===== config.mk =====
export PLATFORM = asap7
export DESIGN_NAME = instruction_fetch_unit_flat
export DESIGN_NICKNAME = d
export VERILOG_FILES = /design/src/rtl/instruction_fetch_unit_if.sv /design/src/rtl/instruction_fetch_unit.sv /design/src/flat_wrapper.sv
export SDC_FILE = /design/constraint.sdc
export NUM_CORES = 1
export LEC_CHECK = 0
export BUFFER_PORTS_ARGS = -buffer_cell BUFx4_ASAP7_75t_R
export CORE_ASPECT_RATIO = 0.7
export CORE_MARGIN = 1.2
export CORE_UTILIZATION = 50
export CORNER = BC
export CTS_BUF_LIST = BUFx8_ASAP7_75t_R
export CTS_CLUSTER_DIAMETER = 25
export DETAILED_ROUTE_END_ITERATION = 12
export GPL_ROUTABILITY_DRIVEN = 1
export PLACE_DENSITY_LB_ADDON = 0.25
export SYNTH_ARGS = -nofsm -noshare
export SYNTH_HDL_FRONTEND = slang
export SYNTH_SLANG_ARGS = --single-unit

===== constraint.sdc =====
# times in ps, capacitances in fF
create_clock -name clk -period 1310 [get_ports clk]
set_clock_uncertainty 5 [all_clocks]
set_input_delay 262 -clock clk [delete_from_list [all_inputs] [get_ports clk]]
set_output_delay 262 -clock clk [all_outputs]
set_load 3 [all_outputs]

===== src/rtl/instruction_fetch_unit_if.sv =====
// rtl/instruction_fetch_unit_if.sv - instruction memory request/response bundle
interface instruction_fetch_unit_if;
    logic        imem_req;
    logic [31:0] imem_addr;
    logic        imem_gnt;
    logic        imem_rvalid;
    logic [31:0] imem_rdata;

    modport master (
        output imem_req,
        output imem_addr,
        input  imem_gnt,
        input  imem_rvalid,
        input  imem_rdata
    );

    modport slave (
        input  imem_req,
        input  imem_addr,
        output imem_gnt,
        output imem_rvalid,
        output imem_rdata
    );
endinterface


===== src/rtl/instruction_fetch_unit.sv =====
// rtl/instruction_fetch_unit.sv - PC owner, one-outstanding imem fetcher feeding IF/ID (option: FETCH_MISALIGN_TRAP_EN)
module instruction_fetch_unit #(
    parameter logic [31:0] RESET_PC  = 32'h0000_0000,
    parameter logic [31:0] NOP_INSTR = 32'h0000_0013
) (
    input  logic                      clk,
    input  logic                      rst,
    input  logic                      freeze,
    input  logic                      redirect,
    input  logic [31:0]               redirect_pc,
    instruction_fetch_unit_if.master  bus,
    output logic [31:0]               pc_out,
    output logic [31:0]               instr_out,
    output logic                      instr_valid,
    output logic                      fetch_trap
);

`ifdef FETCH_MISALIGN_TRAP_EN
    typedef enum logic [1:0] {S_REQ, S_WAIT, S_HOLD, S_TRAP} state_t;
`else
    typedef enum logic [1:0] {S_REQ, S_WAIT, S_HOLD} state_t;
`endif

    state_t      state, state_d;
    logic [31:0] pc_q, pc_d;
    logic        kill, kill_d;
    logic        req_q, req_d;
    logic [31:0] skid_pc, skid_instr;
    logic        skid_load;
    logic        hs;
    logic        occ;
    logic        mis;
    logic        in_trap;
    logic [31:0] tgt;

`ifdef FETCH_MISALIGN_TRAP_EN
    logic        trap_q;
    assign mis        = redirect && (redirect_pc[1:0] != 2'b00);
    assign tgt        = redirect_pc;
    assign in_trap    = (state == S_TRAP);
    assign fetch_trap = trap_q;
`else
    // low target bits are dropped: every redirect is forced word aligned
    logic [1:0]  unused_pc_bits;
    assign unused_pc_bits = redirect_pc[1:0];
    assign mis            = 1'b0;
    assign tgt            = {redirect_pc[31:2], 2'b00};
    assign in_trap        = 1'b0;
    assign fetch_trap     = 1'b0;
`endif

    // request is held off while a killed response is still owed by memory
    assign bus.imem_req  = req_q && !kill;
    assign bus.imem_addr = pc_q;
    assign hs            = bus.imem_req && bus.imem_gnt;
    assign occ           = instr_valid && freeze;

    // REQ spends one setup cycle with req low on entry, then requests until granted
    always_comb begin
        state_d   = state;
        pc_d      = pc_q;
        kill_d    = kill;
        req_d     = 1'b0;
        skid_load = 1'b0;
        case (state)
            S_REQ: begin
                if (kill && bus.imem_rvalid) kill_d = 1'b0;
                if (redirect) begin
                    pc_d = tgt;
                    if (hs) kill_d = 1'b1;
                    if (mis)     state_d = state_t'(2'd3);
                    else if (hs) state_d = S_WAIT;
                    else begin
                        state_d = S_REQ;
                        req_d   = 1'b1;
                    end
                end else if (hs) begin
                    state_d = S_WAIT;
                end else begin
                    req_d = 1'b1;
                end
            end
            S_WAIT: begin
                if (bus.imem_rvalid) begin
                    if (kill || redirect) begin
                        kill_d  = 1'b0;
                        if (redirect) pc_d = tgt;
                        state_d = mis ? state_t'(2'd3) : S_REQ;
                    end else if (occ) begin
                        skid_load = 1'b1;
                        pc_d      = pc_q + 32'd4;
                        state_d   = S_HOLD;
                    end else begin
                        pc_d    = pc_q + 32'd4;
                        state_d = S_REQ;
                    end
                end else if (redirect) begin
                    kill_d  = 1'b1;
                    pc_d    = tgt;
                    state_d = mis ? state_t'(2'd3) : S_WAIT;
                end
            end
            S_HOLD: begin
                if (redirect) begin
                    pc_d    = tgt;
                    state_d = mis ? state_t'(2'd3) : S_REQ;
                end else if (!occ) begin
                    state_d = S_REQ;
                end
            end
`ifdef FETCH_MISALIGN_TRAP_EN
            S_TRAP: begin
                if (kill && bus.imem_rvalid) kill_d = 1'b0;
                if (redirect) begin
                    pc_d    = tgt;
                    state_d = mis ? S_TRAP : S_REQ;
                    req_d   = !mis;
                end
            end
`endif
            default: state_d = S_REQ;
        endcase
    end

    // FSM state register
    always_ff @(posedge clk or posedge rst) begin
        if (rst) state <= S_REQ;
        else     state <= state_d;
    end

    // PC, kill flag, skid entry and the IF/ID-facing output register
    always_ff @(posedge clk or posedge rst) begin
        if (rst) begin
            pc_q        <= RESET_PC;
            kill        <= 1'b0;
            req_q       <= 1'b0;
            skid_pc     <= 32'h0;
            skid_instr  <= NOP_INSTR;
            pc_out      <= 32'h0;
            instr_out   <= NOP_INSTR;
            instr_valid <= 1'b0;
`ifdef FETCH_MISALIGN_TRAP_EN
            trap_q      <= 1'b0;
`endif
        end else begin
            pc_q  <= pc_d;
            kill  <= kill_d;
            req_q <= req_d;
            if (skid_load) begin
                skid_pc    <= pc_q;
                skid_instr <= bus.imem_rdata;
            end
            if (redirect) begin
                pc_out      <= mis ? redirect_pc : 32'h0;
                instr_out   <= NOP_INSTR;
                instr_valid <= mis;
`ifdef FETCH_MISALIGN_TRAP_EN
                trap_q      <= mis;
`endif
            end else if (in_trap || occ) begin
                pc_out      <= pc_out;
                instr_out   <= instr_out;
                instr_valid <= instr_valid;
            end else if (state == S_WAIT && bus.imem_rvalid && !kill) begin
                pc_out      <= pc_q;
                instr_out   <= bus.imem_rdata;
                instr_valid <= 1'b1;
            end else if (state == S_HOLD) begin
                pc_out      <= skid_pc;
                instr_out   <= skid_instr;
                instr_valid <= 1'b1;
            end else begin
                pc_out      <= 32'h0;
                instr_out   <= NOP_INSTR;
                instr_valid <= 1'b0;
            end
        end
    end

endmodule


===== src/flat_wrapper.sv =====
// flat-port wrapper written by rule: the top's interface ports become plain ports
module instruction_fetch_unit_flat 
#(
    parameter logic [31:0] RESET_PC  = 32'h0000_0000,
    parameter logic [31:0] NOP_INSTR = 32'h0000_0013
)
  (clk, rst, freeze, redirect, redirect_pc, pc_out, instr_out, instr_valid, fetch_trap, bus_imem_req, bus_imem_addr, bus_imem_gnt, bus_imem_rvalid, bus_imem_rdata);
  instruction_fetch_unit_if bus_i ();
  input  logic clk;
  input  logic rst;
  input  logic freeze;
  input  logic redirect;
  input  logic [31:0] redirect_pc;
  output logic [31:0] pc_out;
  output logic [31:0] instr_out;
  output logic instr_valid;
  output logic fetch_trap;
  output wire logic [$bits(bus_i.imem_req)-1:0] bus_imem_req;
  output wire logic [$bits(bus_i.imem_addr)-1:0] bus_imem_addr;
  input wire logic [$bits(bus_i.imem_gnt)-1:0] bus_imem_gnt;
  input wire logic [$bits(bus_i.imem_rvalid)-1:0] bus_imem_rvalid;
  input wire logic [$bits(bus_i.imem_rdata)-1:0] bus_imem_rdata;
  assign bus_imem_req = bus_i.imem_req;
  assign bus_imem_addr = bus_i.imem_addr;
  assign bus_i.imem_gnt = bus_imem_gnt;
  assign bus_i.imem_rvalid = bus_imem_rvalid;
  assign bus_i.imem_rdata = bus_imem_rdata;
  instruction_fetch_unit #(.RESET_PC(RESET_PC), .NOP_INSTR(NOP_INSTR)) u_core (.clk(clk), .rst(rst), .freeze(freeze), .redirect(redirect), .redirect_pc(redirect_pc), .bus(bus_i), .pc_out(pc_out), .instr_out(instr_out), .instr_valid(instr_valid), .fetch_trap(fetch_trap));
endmodule

===== asap7_excerpts/config.mk =====
# Excerpt of asap7/config.mk
# The design's config.mk overrides what is set with ?=.
export DONT_USE_CELLS          = *x1p*_ASAP7* *xp*_ASAP7*
export DONT_USE_CELLS          += SDF* ICG*
export MIN_ROUTING_LAYER       ?= M2
export MIN_CLK_ROUTING_LAYER   ?= M4
export MAX_ROUTING_LAYER       ?= M7

===== asap7_excerpts/tech.lef =====
# Excerpt of asap7/lef/asap7_tech_1x_201209.lef
LAYER M1
  TYPE ROUTING ;
  DIRECTION VERTICAL ;
  PITCH 0.036 ;
  WIDTH 0.018 ;
END M1
LAYER M2
  TYPE ROUTING ;
  DIRECTION HORIZONTAL ;
  WIDTH 0.018 ;
  PITCH 0.045 0.036 ;
END M2
LAYER M3
  TYPE ROUTING ;
  DIRECTION VERTICAL ;
  PITCH 0.036 ;
  WIDTH 0.018 ;
END M3
LAYER M4
  TYPE ROUTING ;
  DIRECTION HORIZONTAL ;
  PITCH 0.048 ;
  WIDTH 0.024 ;
END M4
LAYER M5
  TYPE ROUTING ;
  DIRECTION VERTICAL ;
  PITCH 0.048 ;
  WIDTH 0.024 ;
END M5
LAYER M6
  TYPE ROUTING ;
  DIRECTION HORIZONTAL ;
  PITCH 0.064 ;
  WIDTH 0.032 ;
END M6
LAYER M7
  TYPE ROUTING ;
  DIRECTION VERTICAL ;
  PITCH 0.064 ;
  WIDTH 0.032 ;
  TYPE ROUTING ;
  DIRECTION VERTICAL ;
END M7
# Excerpt of asap7/lef/asap7sc7p5t_28_R_1x_220121a.lef
SITE asap7sc7p5t
  CLASS CORE ;
  SIZE 0.054 BY 0.270 ;
END asap7sc7p5t

===== asap7_excerpts/setRC.tcl =====
# Excerpt of asap7/setRC.tcl
# kohm/um and fF/um, for estimates until the routed wires are extracted.
set_layer_rc -layer M2 -resistance 4.62311E-02 -capacitance 1.84542E-01
set_layer_rc -layer M3 -resistance 3.63251E-02 -capacitance 1.53955E-01
set_layer_rc -layer M4 -resistance 2.03083E-02 -capacitance 1.89434E-01
set_layer_rc -layer M5 -resistance 1.93005E-02 -capacitance 1.71593E-01
set_layer_rc -layer M6 -resistance 1.18619E-02 -capacitance 1.76146E-01
set_layer_rc -layer M7 -resistance 1.25311E-02 -capacitance 1.47030E-01
set_wire_rc -signal -resistance 3.23151E-02 -capacitance 1.73323E-01
set_wire_rc -clock -resistance 5.13971E-02 -capacitance 1.44549E-01

===== asap7_excerpts/cells.lib =====
/* Parts of the Liberty data used for synthesis and timing (excerpt, values as in the source).
   Cells: for some kinds of gate, the type with the most instances after synthesis of run 1. It also
   covers part of the worst setup path after layout of run 1. Delay tables are given for some arcs
   of that path. Where several tables fit an arc's edges, the slowest sets its delay; tables that
   set no delay on this path are left out. The other tables are samples, cut to their first index
   points. Units and nominal conditions, the same in each file, are given once. Other cells,
   attributes and tables are omitted. */
/* asap7/lib/NLDM/asap7sc7p5t_AO_RVT_FF_nldm_211120.lib.gz */
library (asap7sc7p5t_AO_RVT_FF_nldm_211120) {
  delay_model : table_lookup;
  capacitive_load_unit (1,ff);
  leakage_power_unit : "1pW";
  time_unit : "1ps";
  voltage_unit : "1V";
  nom_temperature : 0;
  nom_voltage : 0.77;
  operating_conditions (PVT_0P77V_0C) {
    process : 1;
    temperature : 0;
    voltage : 0.77;
  }
  lu_table_template (delay_template_7x7_x1) {
    variable_1 : input_net_transition;
    variable_2 : total_output_net_capacitance;
  }
  cell (AO221x1_ASAP7_75t_R) {
    area : 0.1458;
    pin (Y) {
      direction : output;
      function : "(A1 * A2) + (B1 * B2) + (C)";
      timing () {
        related_pin : "A2";
        timing_sense : positive_unate;
        timing_type : combinational;
        when : "(A1 * !B1 * !B2 * !C)";
        cell_rise (delay_template_7x7_x1) {
          index_1 ("5, 10, 20, 40, 80, 160, 320");
          index_2 ("0.72, 1.44, 2.88, 5.76, 11.52, 23.04, 46.08");
          values ( \
            "19.7361, 22.3034, 26.6844, 34.6413, 49.9359, 80.2095, 140.578", \
            "20.6938, 23.2567, 27.6454, 35.6109, 50.9069, 81.1734, 141.546", \
            "22.6326, 25.187, 29.551, 37.5137, 52.8013, 83.0645, 143.436", \
            "25.9427, 28.5417, 32.9635, 40.9549, 56.2665, 86.5448, 146.849", \
            "31.0109, 33.6694, 38.1876, 46.1997, 61.5823, 91.937, 152.306", \
            "38.1722, 40.9782, 45.5998, 53.6586, 69.0232, 99.4408, 159.813", \
            "47.968, 51.0539, 55.9154, 64.2237, 79.6462, 110.03, 170.536" \
          );
        }
      }
    }
    pin (A1) {
      direction : input;
      capacitance : 0.524398;
    }
    pin (A2) {
      direction : input;
      capacitance : 0.490212;
    }
    pin (B1) {
      direction : input;
      capacitance : 0.570435;
    }
    pin (B2) {
      direction : input;
      capacitance : 0.537586;
    }
    pin (C) {
      direction : input;
      capacitance : 0.534412;
    }
  }
}
/* asap7/lib/NLDM/asap7sc7p5t_INVBUF_RVT_FF_nldm_220122.lib.gz */
library (asap7sc7p5t_INVBUF_RVT_FF_nldm_211120) {
  lu_table_template (delay_template_7x7_x1) {
    variable_1 : input_net_transition;
    variable_2 : total_output_net_capacitance;
  }
  cell (INVx1_ASAP7_75t_R) {
    area : 0.04374;
    leakage_power () {
      value : 32.6162;
    }
    pin (Y) {
      direction : output;
      function : "!A";
      timing () {
        related_pin : "A";
        timing_sense : negative_unate;
        timing_type : combinational;
        cell_rise (delay_template_7x7_x1) {
          index_1 ("5, 10, 20, 40, 80, 160, 320");
          index_2 ("0.72, 1.44, 2.88, 5.76, 11.52, 23.04, 46.08");
          values ( \
            "5.14806, 7.10554, 10.9386, 18.4988, 33.611, 63.8098, 124.057", \
            "6.61307, 8.77241, 12.5882, 20.1878, 35.2695, 65.3812, 125.717", \
            "8.68634, 11.5546, 16.0743, 23.6779, 38.7117, 68.7532, 129.057", \
            "11.5826, 15.3862, 21.4407, 30.6086, 45.8807, 76.0423, 136.01", \
            "15.5679, 20.7902, 28.861, 41.2033, 59.6935, 89.9615, 149.886", \
            "21.3729, 28.3053, 39.0587, 55.8996, 80.5968, 117.616, 178.899", \
            "30.1036, 39.2435, 53.6985, 75.924, 109.691, 159.007, 233.942" \
          );
        }
      }
    }
    pin (A) {
      direction : input;
      capacitance : 0.683716;
    }
  }
}
/* asap7/lib/NLDM/asap7sc7p5t_OA_RVT_FF_nldm_211120.lib.gz */
library (asap7sc7p5t_OA_RVT_FF_nldm_211120) {
  power_lut_template (power_template_7x7_x1) {
    variable_1 : input_transition_time;
    variable_2 : total_output_net_capacitance;
  }
  cell (OA21x2_ASAP7_75t_R) {
    area : 0.10206;
    leakage_power () {
      value : 118.393;
    }
    pin (Y) {
      direction : output;
      function : "(A1 * B) + (A2 * B)";
      internal_power () {
        related_pin : "B";
        when : "(!A1 * A2)";
        rise_power (power_template_7x7_x1) {
          index_1 ("5, 10, 20");
          index_2 ("1.44, 2.88");
          values ( \
            "0.2211, 0.231332", \
            "0.215092, 0.224645", \
            "0.210249, 0.217085" \
          );
        }
      }
    }
    pin (A1) {
      direction : input;
      capacitance : 0.618357;
    }
    pin (A2) {
      direction : input;
      capacitance : 0.64849;
    }
    pin (B) {
      direction : input;
      capacitance : 0.636321;
    }
  }
}
/* asap7/lib/NLDM/asap7sc7p5t_SEQ_RVT_FF_nldm_220123.lib */
library (asap7sc7p5t_SEQ_RVT_FF_nldm_220123) {
  power_lut_template (passive_power_template_7x1) {
    variable_1 : input_transition_time;
  }
  cell (DFFASRHQNx1_ASAP7_75t_R) {
    area : 0.37908;
    leakage_power () {
      value : 190.671;
    }
    pin (QN) {
      direction : output;
      function : "IQN";
    }
    pin (CLK) {
      direction : input;
      capacitance : 0.503152;
      internal_power () {
        when : "(!D * !RESETN * !SETN * !QN)";
        rise_power (passive_power_template_7x1) {
          index_1 ("5, 10, 20");
          values ( \
            "0.3345, 0.32966, 0.324972" \
          );
        }
      }
    }
    pin (D) {
      direction : input;
      capacitance : 0.623429;
    }
    pin (RESETN) {
      direction : input;
      capacitance : 0.802909;
    }
    pin (SETN) {
      direction : input;
      capacitance : 1.16446;
    }
    ff (IQN,IQNN) {
      clear : "!SETN";
      clocked_on : "CLK";
      next_state : "!D";
      preset : "!RESETN";
    }
  }
}

# == Use of the excerpt's cells after synthesis of run 1 ==
# synth_cells_by_type
lib_cell,count,area_um2
INVx1,169,7.392
DFFASRHQNx1,165,62.548
OA21x2,126,12.860
AO221x1,64,9.331
other types (30),354,33.563
total,878,125.694

# == Worst setup path after layout of run 1, arc by arc ==
# Extracted parasitics: loads include the wires, and delays are computed at the effective capacitance, not at the whole load.
# layout_launch
path_type,input port to flip-flop
port_arrival_ps,262.0
# layout_path_arcs
lib_cell,arc,edges,input_wire_delay_ps,input_transition_ps,fanout,output_load_fF,cell_delay_ps,t_out_ps
BUFx4,A to Y,fall to fall,0.0,0.1,34,29.98,33.7,295.7
INVx1,A to Y,fall to rise,5.1,48.6,15,14.21,54.6,355.4
AND4x2,C to Y,rise to rise,2.6,94.8,98,76.60,130.7,488.7
AO221x1,A2 to Y,rise to rise,25.9,265.9,1,0.74,44.7,559.3
OA21x2,B to Y,rise to rise,0.1,13.2,1,0.84,16.6,576.0
# layout_capture
t_arrival_ps,576.1
t_required_ps,1337.2
path_slack_ps,761.1

==> qor.yml, run 1 <==
ys_types: 34
grt_pass1_wl_um: 4650
r2r_start: "u_core.state[1]$_DFFE_PP0P_"
synthArstFlopShare: 1.00
status: "finished clean"
synth.top_cells.by_count: "169 x INVx1, 165 x DFFASRHQNx1, 126 x OA21x2"
yosys.area.top_type: "DFFASRHQNx1"
rsz0062_at_grt: "false"
grt_max_degree: 107
holdPathEnd: "u_core.instr_out[0]$_DFFE_PP1P_"
period_share: 0.419
clk_path_buf_depth: 2
ios: 169
power_density_mw_per_mm2: 4110
dieArea_um2: 334
reg2reg_depth: 4
worstSkewPairLatency_ps: 49
criticalPathCategory: "input pin to flip-flop"
tightest_slew_ps: 266
synth-seq-area-share: 0.498
cts_hold_buf: 0
p_leak_nw: 75.6
portBuffers: 165
pre_cts_slack_ps: 721
cp-start-kind: "input pin"
dpl.hpwl_um: 1950
viasPerCell: 7.77
fmax_ghz: 1.82
root_buffer: "BUFx8"
dr.pass1.iters: 4
power_w: 0.000626
htree_levels: 4
netlist_top_cells_area: "DFFASRHQNx1 50%, OA21x2 10%, AO221x1 7.4%, INVx1 5.9%, OR3x1 5.6%"
cts_tree: "done"
wl_m4_um: 431
cts.sinks: 165
diodes: 0
dieWidth_um: 21.4
crit_chain: "BUFx4 -> INVx1 -> AND4x2 -> AO221x1 -> OA21x2"
relSlewSlack: 0.168
yosysMostFrequentCell: "INVx1"
postCtsResizedCells: 0
m2_length_um: 1110
area_delta_synth_final_pct: 21.1
synthCells: 878
crit_family: "simple AND/OR/NAND/NOR gates"
fillers: 1376
synth.avg_cell_area_um2: 0.143
setup_viol: 0
hold_violations: 0
drt_iter0_drc: 376
cts_post_setup_buffers_inserted: 0
drc: 0
cap_violations: 0
critPathCaptureType: "flip-flop"
cts_buffers: 17
hold_start: "u_core.instr_out[0]$_DFFE_PP1P_"
ir_worst_vdd_mv: 1.22
drt-total-wl_um: 2970
nNetsFinal: 1228
wl_m3_um: 1310
reg2reg_slack_ps: 949
drv_slew: 0
post_drt_wl_per_cell_um: 2.34
timing.setup.tns_ps: 0
first_global_vias: 8741
min_path_type: "flip-flop to flip-flop"
core_um2: 245
synth_area_um2: 126
gr-total-overflow: 0
crit_required_ps: 1337
yosys_warnings: 1
yosysTopAreaCellShare: 0.498
vias: 9843
clkTransAtPathRegs_ps: 15
rr_endpoint: "u_core.skid_pc[14]$_DFFE_PP0P_"
crit_arrival_ps: 576
rows: 48
final_antenna_net_count: 0
initial_core_util: 0.513
layout_setup_ws_ps: 761
cpPeakStageDelay_ps: 131
crit_path_top_delay_cell: "AND4x2"
gp_congestion: 0.555
drive_gt1_frac: 0.311
die_y_um: 15.7
cp_num_buf_inv: 2
ys_ff_latch: 165
path_max_fanout: 98
synth_top_flop_cell: "DFFASRHQNx1"
fin_crit_ps: 549
hold_depth: 1
track_usage: 0.108
-- stage by stage --
step	hold slack (ps)	cells	area, um^2	util
6_report	33.8	1266	152	0.621
5_1_grt	35.3	1266	152	0.621
4_1_cts	34.0	1265	152	0.620
3_5_place_dp	33.8	1234	148	0.603
3_3_place_gp	33.4	1234	148	0.603
2_1_floorplan	32.3	1042	133	-
-- logic make-up after synthesis --
group                     synth area share
and+or+nand+nor                      0.124
xor gates and xnor gates           0.00394
AOI/OAI and AO/OA                    0.272
buffers and inverters                0.102
DFF                                  0.498
other                             0.000696
-- per-layer routing --
layer | global-route usage | share of wire | vias to the layer above
M4 | 0.0423 | 0.15 | 118
M3 | 0.194 | 0.44 | 846
M7 | 0 | 0 | -
M5 | 0.0296 | 0.040 | 0
M1 | - | - | 3428
M2 | 0.270 | 0.37 | 5451
M6 | 0 | 0 | 0
-- sequential cells by signal, summed over array words and instances, names as in the netlist --
signal / flops
u_core.bus.imem_addr: 32
u_core.instr_out: 32
u_core.instr_valid: 1
u_core.kill: 1
u_core.pc_out: 32
u_core.req_q: 1
u_core.skid_instr: 32
u_core.skid_pc: 32
u_core.state: 2
-- report_power, final --
| group | switching [W] | internal, W | leakage, nW |
|---|---|---|---|
| registers | 0.0000285 | 0.000223 | 17.6 |
| clock network | 0.0000689 | 0.0000720 | 3.50 |
| logic | 0.000119 | 0.000115 | 54.5 |
| total | 0.000216 | 0.000410 | 75.6 |
-- worst register-to-register path, stage by stage, from the launching register on --
cell	delay, ps
DFFASRHQNx1	61
NAND2x1	24
OR3x2	85
NOR2x2	116
OA21x2	66
-- how the worst max path moves through the flow --
stage / end / slack [ps] / cells past startpoint / from
finish: u_core.instr_out[9]$_DFFE_PP0P_ / 761 / 5 / redirect
global route: u_core.bus.imem_addr[24]$_DFFE_PP0P_ / 749 / 6 / redirect
CTS: u_core.bus.imem_addr[24]$_DFFE_PP0P_ / 771 / 6 / redirect
detailed placement: u_core.bus.imem_addr[24]$_DFFE_PP0P_ / 721 / 6 / redirect
global placement: u_core.bus.imem_addr[24]$_DFFE_PP0P_ / 723 / 6 / redirect
floorplan: u_core.instr_out[0]$_DFFE_PP1P_ / 609 / 1 / rst
-- cell usage in the layout (no fill, tap or decap), drive strengths merged, types with 12 or more instances in the layout --
| cell | count |
|---|---|
| NOR2 | 16 |
| NAND2 | 20 |
| OR3 | 81 |
| DFFASRHQN | 165 |
| OA211 | 12 |
| OR4 | 20 |
| BUF | 190 |
| AND3 | 12 |
| OA21 | 126 |
| AO21 | 41 |
| TIEHI | 165 |
| INV | 180 |
| AO221 | 64 |
-- cell type report --
class / instances / area (um^2) / area share
sequential: 165 / 62.5 / 0.411
clock buffer: 20 / 3.50 / 0.0230
tap: 96 / 2.80 / 0.0184
timing repair buffer: 170 / 17.6 / 0.115
multi-input combinational: 469 / 50.3 / 0.331
clock inverter: 11 / 0.729 / 0.00479
tie: 166 / 7.26 / 0.0477
inverter: 169 / 7.42 / 0.0488
No activity file was read; power rests on OpenSTA's default activity.
==> run 2: changes to the inputs <==
- clock period: 1310 -> 440 ps (I/O delays scaled with it)
==> run 2 against run 1 <==
Net effect: largest cell class unchanged; first-iteration DRC count shrank 12%; clock power grew to 3.0 times the previous value; core utilization grew 0.35 points; combinational power grew to 3.0 times the previous value; flip-flop and latch count is the same; design area grew 0.57%; sequential power grew to 3.0 times the previous value.
==> qor.yml, run 2 (synthesis results as in run 1) <==
status: "finished clean"  # unchanged
drive_gt1_frac: 0.316  # was 0.311
portBuffers: 165  # unchanged
rows: 48  # unchanged
cp-start-kind: "flip-flop"  # was input pin
rsz0062_at_grt: "false"  # unchanged
cap_violations: 0  # unchanged
min_path_type: "flip-flop to flip-flop"  # unchanged
cts_hold_buf: 0  # unchanged
dr.pass1.iters: 4  # unchanged
diodes: 0  # unchanged
criticalPathCategory: "flip-flop to flip-flop"  # was input pin to flip-flop
htree_levels: 4  # unchanged
dpl.hpwl_um: 2060  # was 1950 um
r2r_start: "u_core.bus.imem_addr[2]$_DFFE_PP0P_"  # was u_core.state[1]$_DFFE_PP0P_
reg2reg_slack_ps: 142  # was 949 ps
mostFrequentLayoutCells: "172 x INVx1, 165 x BUFx4, 165 x DFFASRHQNx1, 165 x TIEHIx1, 126 x OA21x2"  # was 170 x INVx1, 165 x BUFx4, 165 x DFFASRHQNx1, 165 x TIEHIx1, 126 x OA21x2
track_usage: 0.109  # was 0.108
first_global_vias: 8642  # was 8,741
clk_path_buf_depth: 2  # unchanged
post_drt_wl_per_cell_um: 2.35  # was 2.34 um
setup_viol: 0  # unchanged
worstSkewPairLatency_ps: 49  # about the same
viasPerCell: 7.66  # was 7.77
drc: 0  # unchanged
p_leak_nw: 76.7  # was 75.6 nW
relSlewSlack: 0.257  # was 0.168
drv_slew: 0  # unchanged
tightest_slew_ps: 238  # was 266 ps
area_delta_synth_final_pct: 21.7  # was 21.1%
path_max_fanout: 13  # was 98
fin_util: 0.625  # was 0.621
cts.sinks: 165  # unchanged
vias: 9782  # was 9,843
rr_endpoint: "u_core.bus.imem_addr[25]$_DFFE_PP0P_"  # was u_core.skid_pc[14]$_DFFE_PP0P_
hold_ws_ps: 34.1  # was 33.8 ps
die_y_um: 15.7  # unchanged
hold_depth: 1  # unchanged
cts_buffers: 17  # unchanged
cp_common_cell: "OR5x1"
crit_arrival_ps: 335  # was 576 ps
cpPeakStageDelay_ps: 66  # was 131 ps
drt_iter0_drc: 332  # was 376
grt_max_degree: 115  # was 107
dieArea_um2: 334  # unchanged
period_share: 0.677
grt_pass1_wl_um: 4630  # was 4650 um
holdPathEnd: "u_core.instr_out[0]$_DFFE_PP1P_"  # unchanged
crit_chain: "OR5x1 -> OR4x1 -> OR5x1 -> XNOR2x1 -> AO222x2"  # was BUFx4 -> INVx1 -> AND4x2 -> AO221x1 -> OA21x2
gp_congestion: 0.558  # was 0.555
layout_commonest_cell: "INVx1"  # unchanged
critPathCaptureType: "flip-flop"  # unchanged
ios: 169  # unchanged
layout_setup_ws_ps: 142  # was 761 ps
initial_core_util: 0.513  # unchanged
fmax_ghz: 3.36
ir_worst_vdd_mv: 3.24  # was 1.22 mV
timing.setup.tns_ps: 0  # unchanged
root_buffer: "BUFx8"  # unchanged
cts_post_setup_buffers_inserted: 0  # unchanged
gr-total-overflow: 0  # unchanged
fin_crit_ps: 298
postCtsResizedCells: 0  # unchanged
crit_path_top_delay_cell: "OR5x1"  # was AND4x2
crit_required_ps: 477  # was 1337 ps
crit_family: "simple AND/OR/NAND/NOR gates"  # unchanged
final_antenna_net_count: 0  # unchanged
hold_start: "u_core.instr_out[0]$_DFFE_PP1P_"  # unchanged
cp-startpoint: "u_core.bus.imem_addr[2]$_DFFE_PP0P_"  # was redirect
reg2reg_depth: 5  # was 4
dieWidth_um: 21.4  # unchanged
core_um2: 245  # unchanged
power_w: 0.00187  # was 0.000626 W
clkTransAtPathRegs_ps: 14  # was 15 ps
power_density_mw_per_mm2: 12200  # was 4110 mW/mm^2
cts_tree: "done"  # unchanged
drt-total-wl_um: 3010  # was 2970 um
nNetsFinal: 1238  # was 1,228
cp_num_buf_inv: 0  # was 2
pre_cts_slack_ps: 120  # was 721 ps
hold_violations: 0  # unchanged
## run 2: worst max path at each step
| stage | depth (start not counted) | end | slack, ps |
|---|---|---|---|
| 6_report | 5 | u_core.bus.imem_addr[25]$_DFFE_PP0P_ | 142 |
| 3_3_place_gp | 6 | u_core.skid_instr[4]$_DFFE_PP1P_ | 123 |
| 2_1_floorplan | 1 | u_core.instr_out[0]$_DFFE_PP1P_ | 127 |
| 4_1_cts | 5 | u_core.bus.imem_addr[25]$_DFFE_PP0P_ | 147 |
| 5_1_grt | 5 | u_core.bus.imem_addr[25]$_DFFE_PP0P_ | 137 |
| 3_5_place_dp | 6 | u_core.skid_instr[4]$_DFFE_PP1P_ | 120 |
## run 2: area by class of cell
cell class,instances,area [um^2]
inverters,169,7.42
tie cells,166,7.26
repair buffers,180,18.4
flip-flops and latches,165,62.5
clock inverters,12,0.773
clock buffers,20,3.50
well taps,96,2.80
multi-input cells,469,50.3
fillers,1342,91.9
## run 2: worst reg2reg max path, stage by stage (launching register included)
cell,delay (ps)
DFFASRHQNx1,61
OR5x1,67
OR4x1,59
OR5x1,49
XNOR2x1,21
AO222x2,31
## run 2: report_power, final
group	internal [W]	switching, W
Clock	0.000215	0.000207
Sequential	0.000664	0.0000861
Combinational	0.000339	0.000355
## run 2: metal layers
| metal | vias up | share of wire | wire length [um] | GRT usage |
|---|---|---|---|---|
| M7 | - | 0 | 0 | 0 |
| M2 | 5365 | 0.36 | 1090 | 0.269 |
| M4 | 123 | 0.15 | 442 | 0.0408 |
| M5 | 0 | 0.042 | 127 | 0.0334 |
| M3 | 847 | 0.45 | 1340 | 0.195 |
| M1 | 3447 | - | - | - |
| M6 | 0 | 0 | 0 | 0 |
## run 2: stage by stage
stage,instances,instance area [um^2]
4_1_cts,1277,153
3_5_place_dp,1245,149
5_1_grt,1277,153
6_report,1277,153
2_1_floorplan,1042,133
3_3_place_gp,1245,149
==> run 3: changes to the inputs <==
- clock period: 440 -> 304 ps (I/O delays scaled with it)
==> run 3 against run 2 <==
Net effect: critical endpoint unchanged; fmax up 16%; non-clock buffer count up 13; routed wire length down 0.27%.
==> qor.yml, run 3 (synthesis results as in run 1) <==
post_drt_wl_per_cell_um: 2.33  # was 2.35 um
cts.sinks: 165  # unchanged
drt-total-wl_um: 3000  # was 3010 um
cts_hold_buf: 0  # unchanged
nNetsFinal: 1251  # was 1,238
die_y_um: 15.7  # unchanged
p_leak_nw: 78.6  # was 76.7 nW
timing.setup.tns_ps: 0  # unchanged
cts_post_setup_buffers_inserted: 0  # unchanged
relSlewSlack: 0.582  # was 0.257
hold_depth: 2  # was 1
grt_pass1_wl_um: 4650  # was 4630 um
rsz0062_at_grt: "false"  # unchanged
holdPathEnd: "u_core.req_q$_DFF_PP0_"  # was u_core.instr_out[0]$_DFFE_PP1P_
cpPeakStageDelay_ps: 57  # was 66 ps
r2r_start: "u_core.bus.imem_addr[20]$_DFFE_PP0P_"  # was u_core.bus.imem_addr[2]$_DFFE_PP0P_
hold_violations: 0  # unchanged
core_um2: 245  # unchanged
period_share: 0.846  # was 0.677
crit_chain: "OR4x1 -> OR4x1 -> OR5x1 -> XNOR2x1 -> AO222x2"  # was OR5x1 -> OR4x1 -> OR5x1 -> XNOR2x1 -> AO222x2
cts_buffers: 17  # unchanged
first_global_vias: 8547  # was 8,642
criticalPathCategory: "flip-flop to flip-flop"  # unchanged
rows: 48  # unchanged
hold_ws_ps: 22.2  # was 34.1 ps
cp_common_cell: "OR4x1"  # was OR5x1
clkTransAtPathRegs_ps: 13  # was 14 ps
dieArea_um2: 334  # unchanged
min_path_type: "input pin to flip-flop"  # was flip-flop to flip-flop
switching_share: 0.345  # was 0.347
hold_start: "bus_imem_gnt"  # was u_core.instr_out[0]$_DFFE_PP1P_
status: "finished clean"  # unchanged
ir_worst_vdd_mv: 5.20  # was 3.24 mV
cp-start-kind: "flip-flop"  # unchanged
path_max_fanout: 9  # was 13
vias: 9908  # was 9,782
cts_tree: "done"  # unchanged
htree_levels: 4  # unchanged
cap_violations: 0  # unchanged
track_usage: 0.109  # about the same
drc: 0  # unchanged
mostFrequentLayoutCells: "170 x INVx1, 165 x BUFx4, 165 x DFFASRHQNx1, 165 x TIEHIx1, 126 x OA21x2"  # was 172 x INVx1, 165 x BUFx4, 165 x DFFASRHQNx1, 165 x TIEHIx1, 126 x OA21x2
critPathCaptureType: "flip-flop"  # unchanged
fin_crit_ps: 257  # was 298 ps
internal_power_w: 0.00179  # was 0.00122 W
power_density_mw_per_mm2: 17700  # was 12,200 mW/mm^2
clkPwrFrac: 0.229  # was 0.226
fmax_ghz: 3.89  # was 3.36 GHz
initial_core_util: 0.513  # unchanged
worstSkewPairLatency_ps: 49  # about the same
reg2reg_slack_ps: 47  # was 142 ps
postCtsResizedCells: 0  # unchanged
final_antenna_net_count: 0  # unchanged
layout_commonest_cell: "INVx1"  # unchanged
power_frac_comb: 0.376  # was 0.372
crit_path_top_delay_cell: "DFFASRHQNx1"  # was OR5x1
gr-total-overflow: 0  # unchanged
viasPerCell: 7.69  # was 7.66
ios: 169  # unchanged
gp_congestion: 0.566  # was 0.558
clk_path_buf_depth: 2  # unchanged
dieWidth_um: 21.4  # unchanged
diodes: 0  # unchanged
reg2reg_depth: 5  # unchanged
drt_iter0_drc: 292  # was 332
p_sw_w: 0.000945  # was 0.000649 W
pwr-share-seq: 0.395  # was 0.402
tightest_slew_ps: 134  # was 238 ps
rr_endpoint: "u_core.bus.imem_addr[25]$_DFFE_PP0P_"  # unchanged
drive_gt1_frac: 0.324  # was 0.316
root_buffer: "BUFx8"  # unchanged
dpl.hpwl_um: 2130  # was 2060 um
crit_arrival_ps: 295  # was 335 ps
portBuffers: 165  # unchanged
dr.pass1.iters: 6  # was 4
crit_required_ps: 342  # was 477 ps
setup_viol: 0  # unchanged
drv_slew: 0  # unchanged
grt_max_degree: 74  # was 115
area_delta_synth_final_pct: 23.0  # was 21.7%
[run 3: area by class of cell]
type	instances	area, um^2
multi-input cells	469	50.3
inverters	169	7.42
tie cells	166	7.26
well taps	96	2.80
repair buffers	193	19.9
fillers	1376	90.3
flip-flops and latches	165	62.5
clock inverters	10	0.685
clock buffers	21	3.67
[run 3: worst max path at each step]
stage | from | slack [ps] | cells past startpoint | endpoint
floorplan | rst | 18 | 1 | u_core.instr_out[0]$_DFFE_PP1P_
global placement | redirect | 39 | 7 | u_core.pc_out[16]$_DFFE_PP0P_
detailed placement | redirect | 36 | 7 | u_core.pc_out[16]$_DFFE_PP0P_
CTS | u_core.bus.imem_addr[20]$_DFFE_PP0P_ | 49 | 5 | u_core.bus.imem_addr[25]$_DFFE_PP0P_
global route | u_core.bus.imem_addr[3]$_DFFE_PP0P_ | 42 | 5 | u_core.bus.imem_addr[25]$_DFFE_PP0P_
finish | u_core.bus.imem_addr[20]$_DFFE_PP0P_ | 47 | 5 | u_core.bus.imem_addr[25]$_DFFE_PP0P_
[run 3: power by group through the flow]
stage | combinational (W) | clock (W) | sequential (W)
finish | 0.00103 | 0.000627 | 0.00108
global route | 0.00108 | 0.000655 | 0.00109
CTS | 0.00103 | 0.000629 | 0.00108
detailed placement | 0.00103 | 0 | 0.00109
global placement | 0.00102 | 0 | 0.00109
floorplan | 0.000790 | 0 | 0.00107
[run 3: per-layer routing]
| layer | up-vias | GRT usage | routed length (um) |
|---|---|---|---|
| M1 | 3472 | - | - |
| M2 | 5453 | 0.277 | 1120 |
| M3 | 857 | 0.195 | 1350 |
| M4 | 126 | 0.0338 | 403 |
| M5 | 0 | 0.0333 | 128 |
| M6 | 0 | 0 | 0 |
| M7 | - | 0 | 0 |
[run 3: critical path: cells and delay by family, from the launching register on]
kind,cells,cell delay [ps]
flops,1,57
xor+xnor,1,20
compound gates,1,31
simple gates,3,137
[run 3: through the flow]
stage	worst slack, ps	util	power [W]	cell area (um^2)	instances
2_1_floorplan	18.3	-	0.00186	133	1042
3_3_place_gp	38.9	0.613	0.00211	150	1258
3_5_place_dp	35.6	0.613	0.00212	150	1258
4_1_cts	49.4	0.631	0.00274	155	1289
5_1_grt	42.4	0.631	0.00282	155	1289
6_report	46.8	0.631	0.00274	155	1289
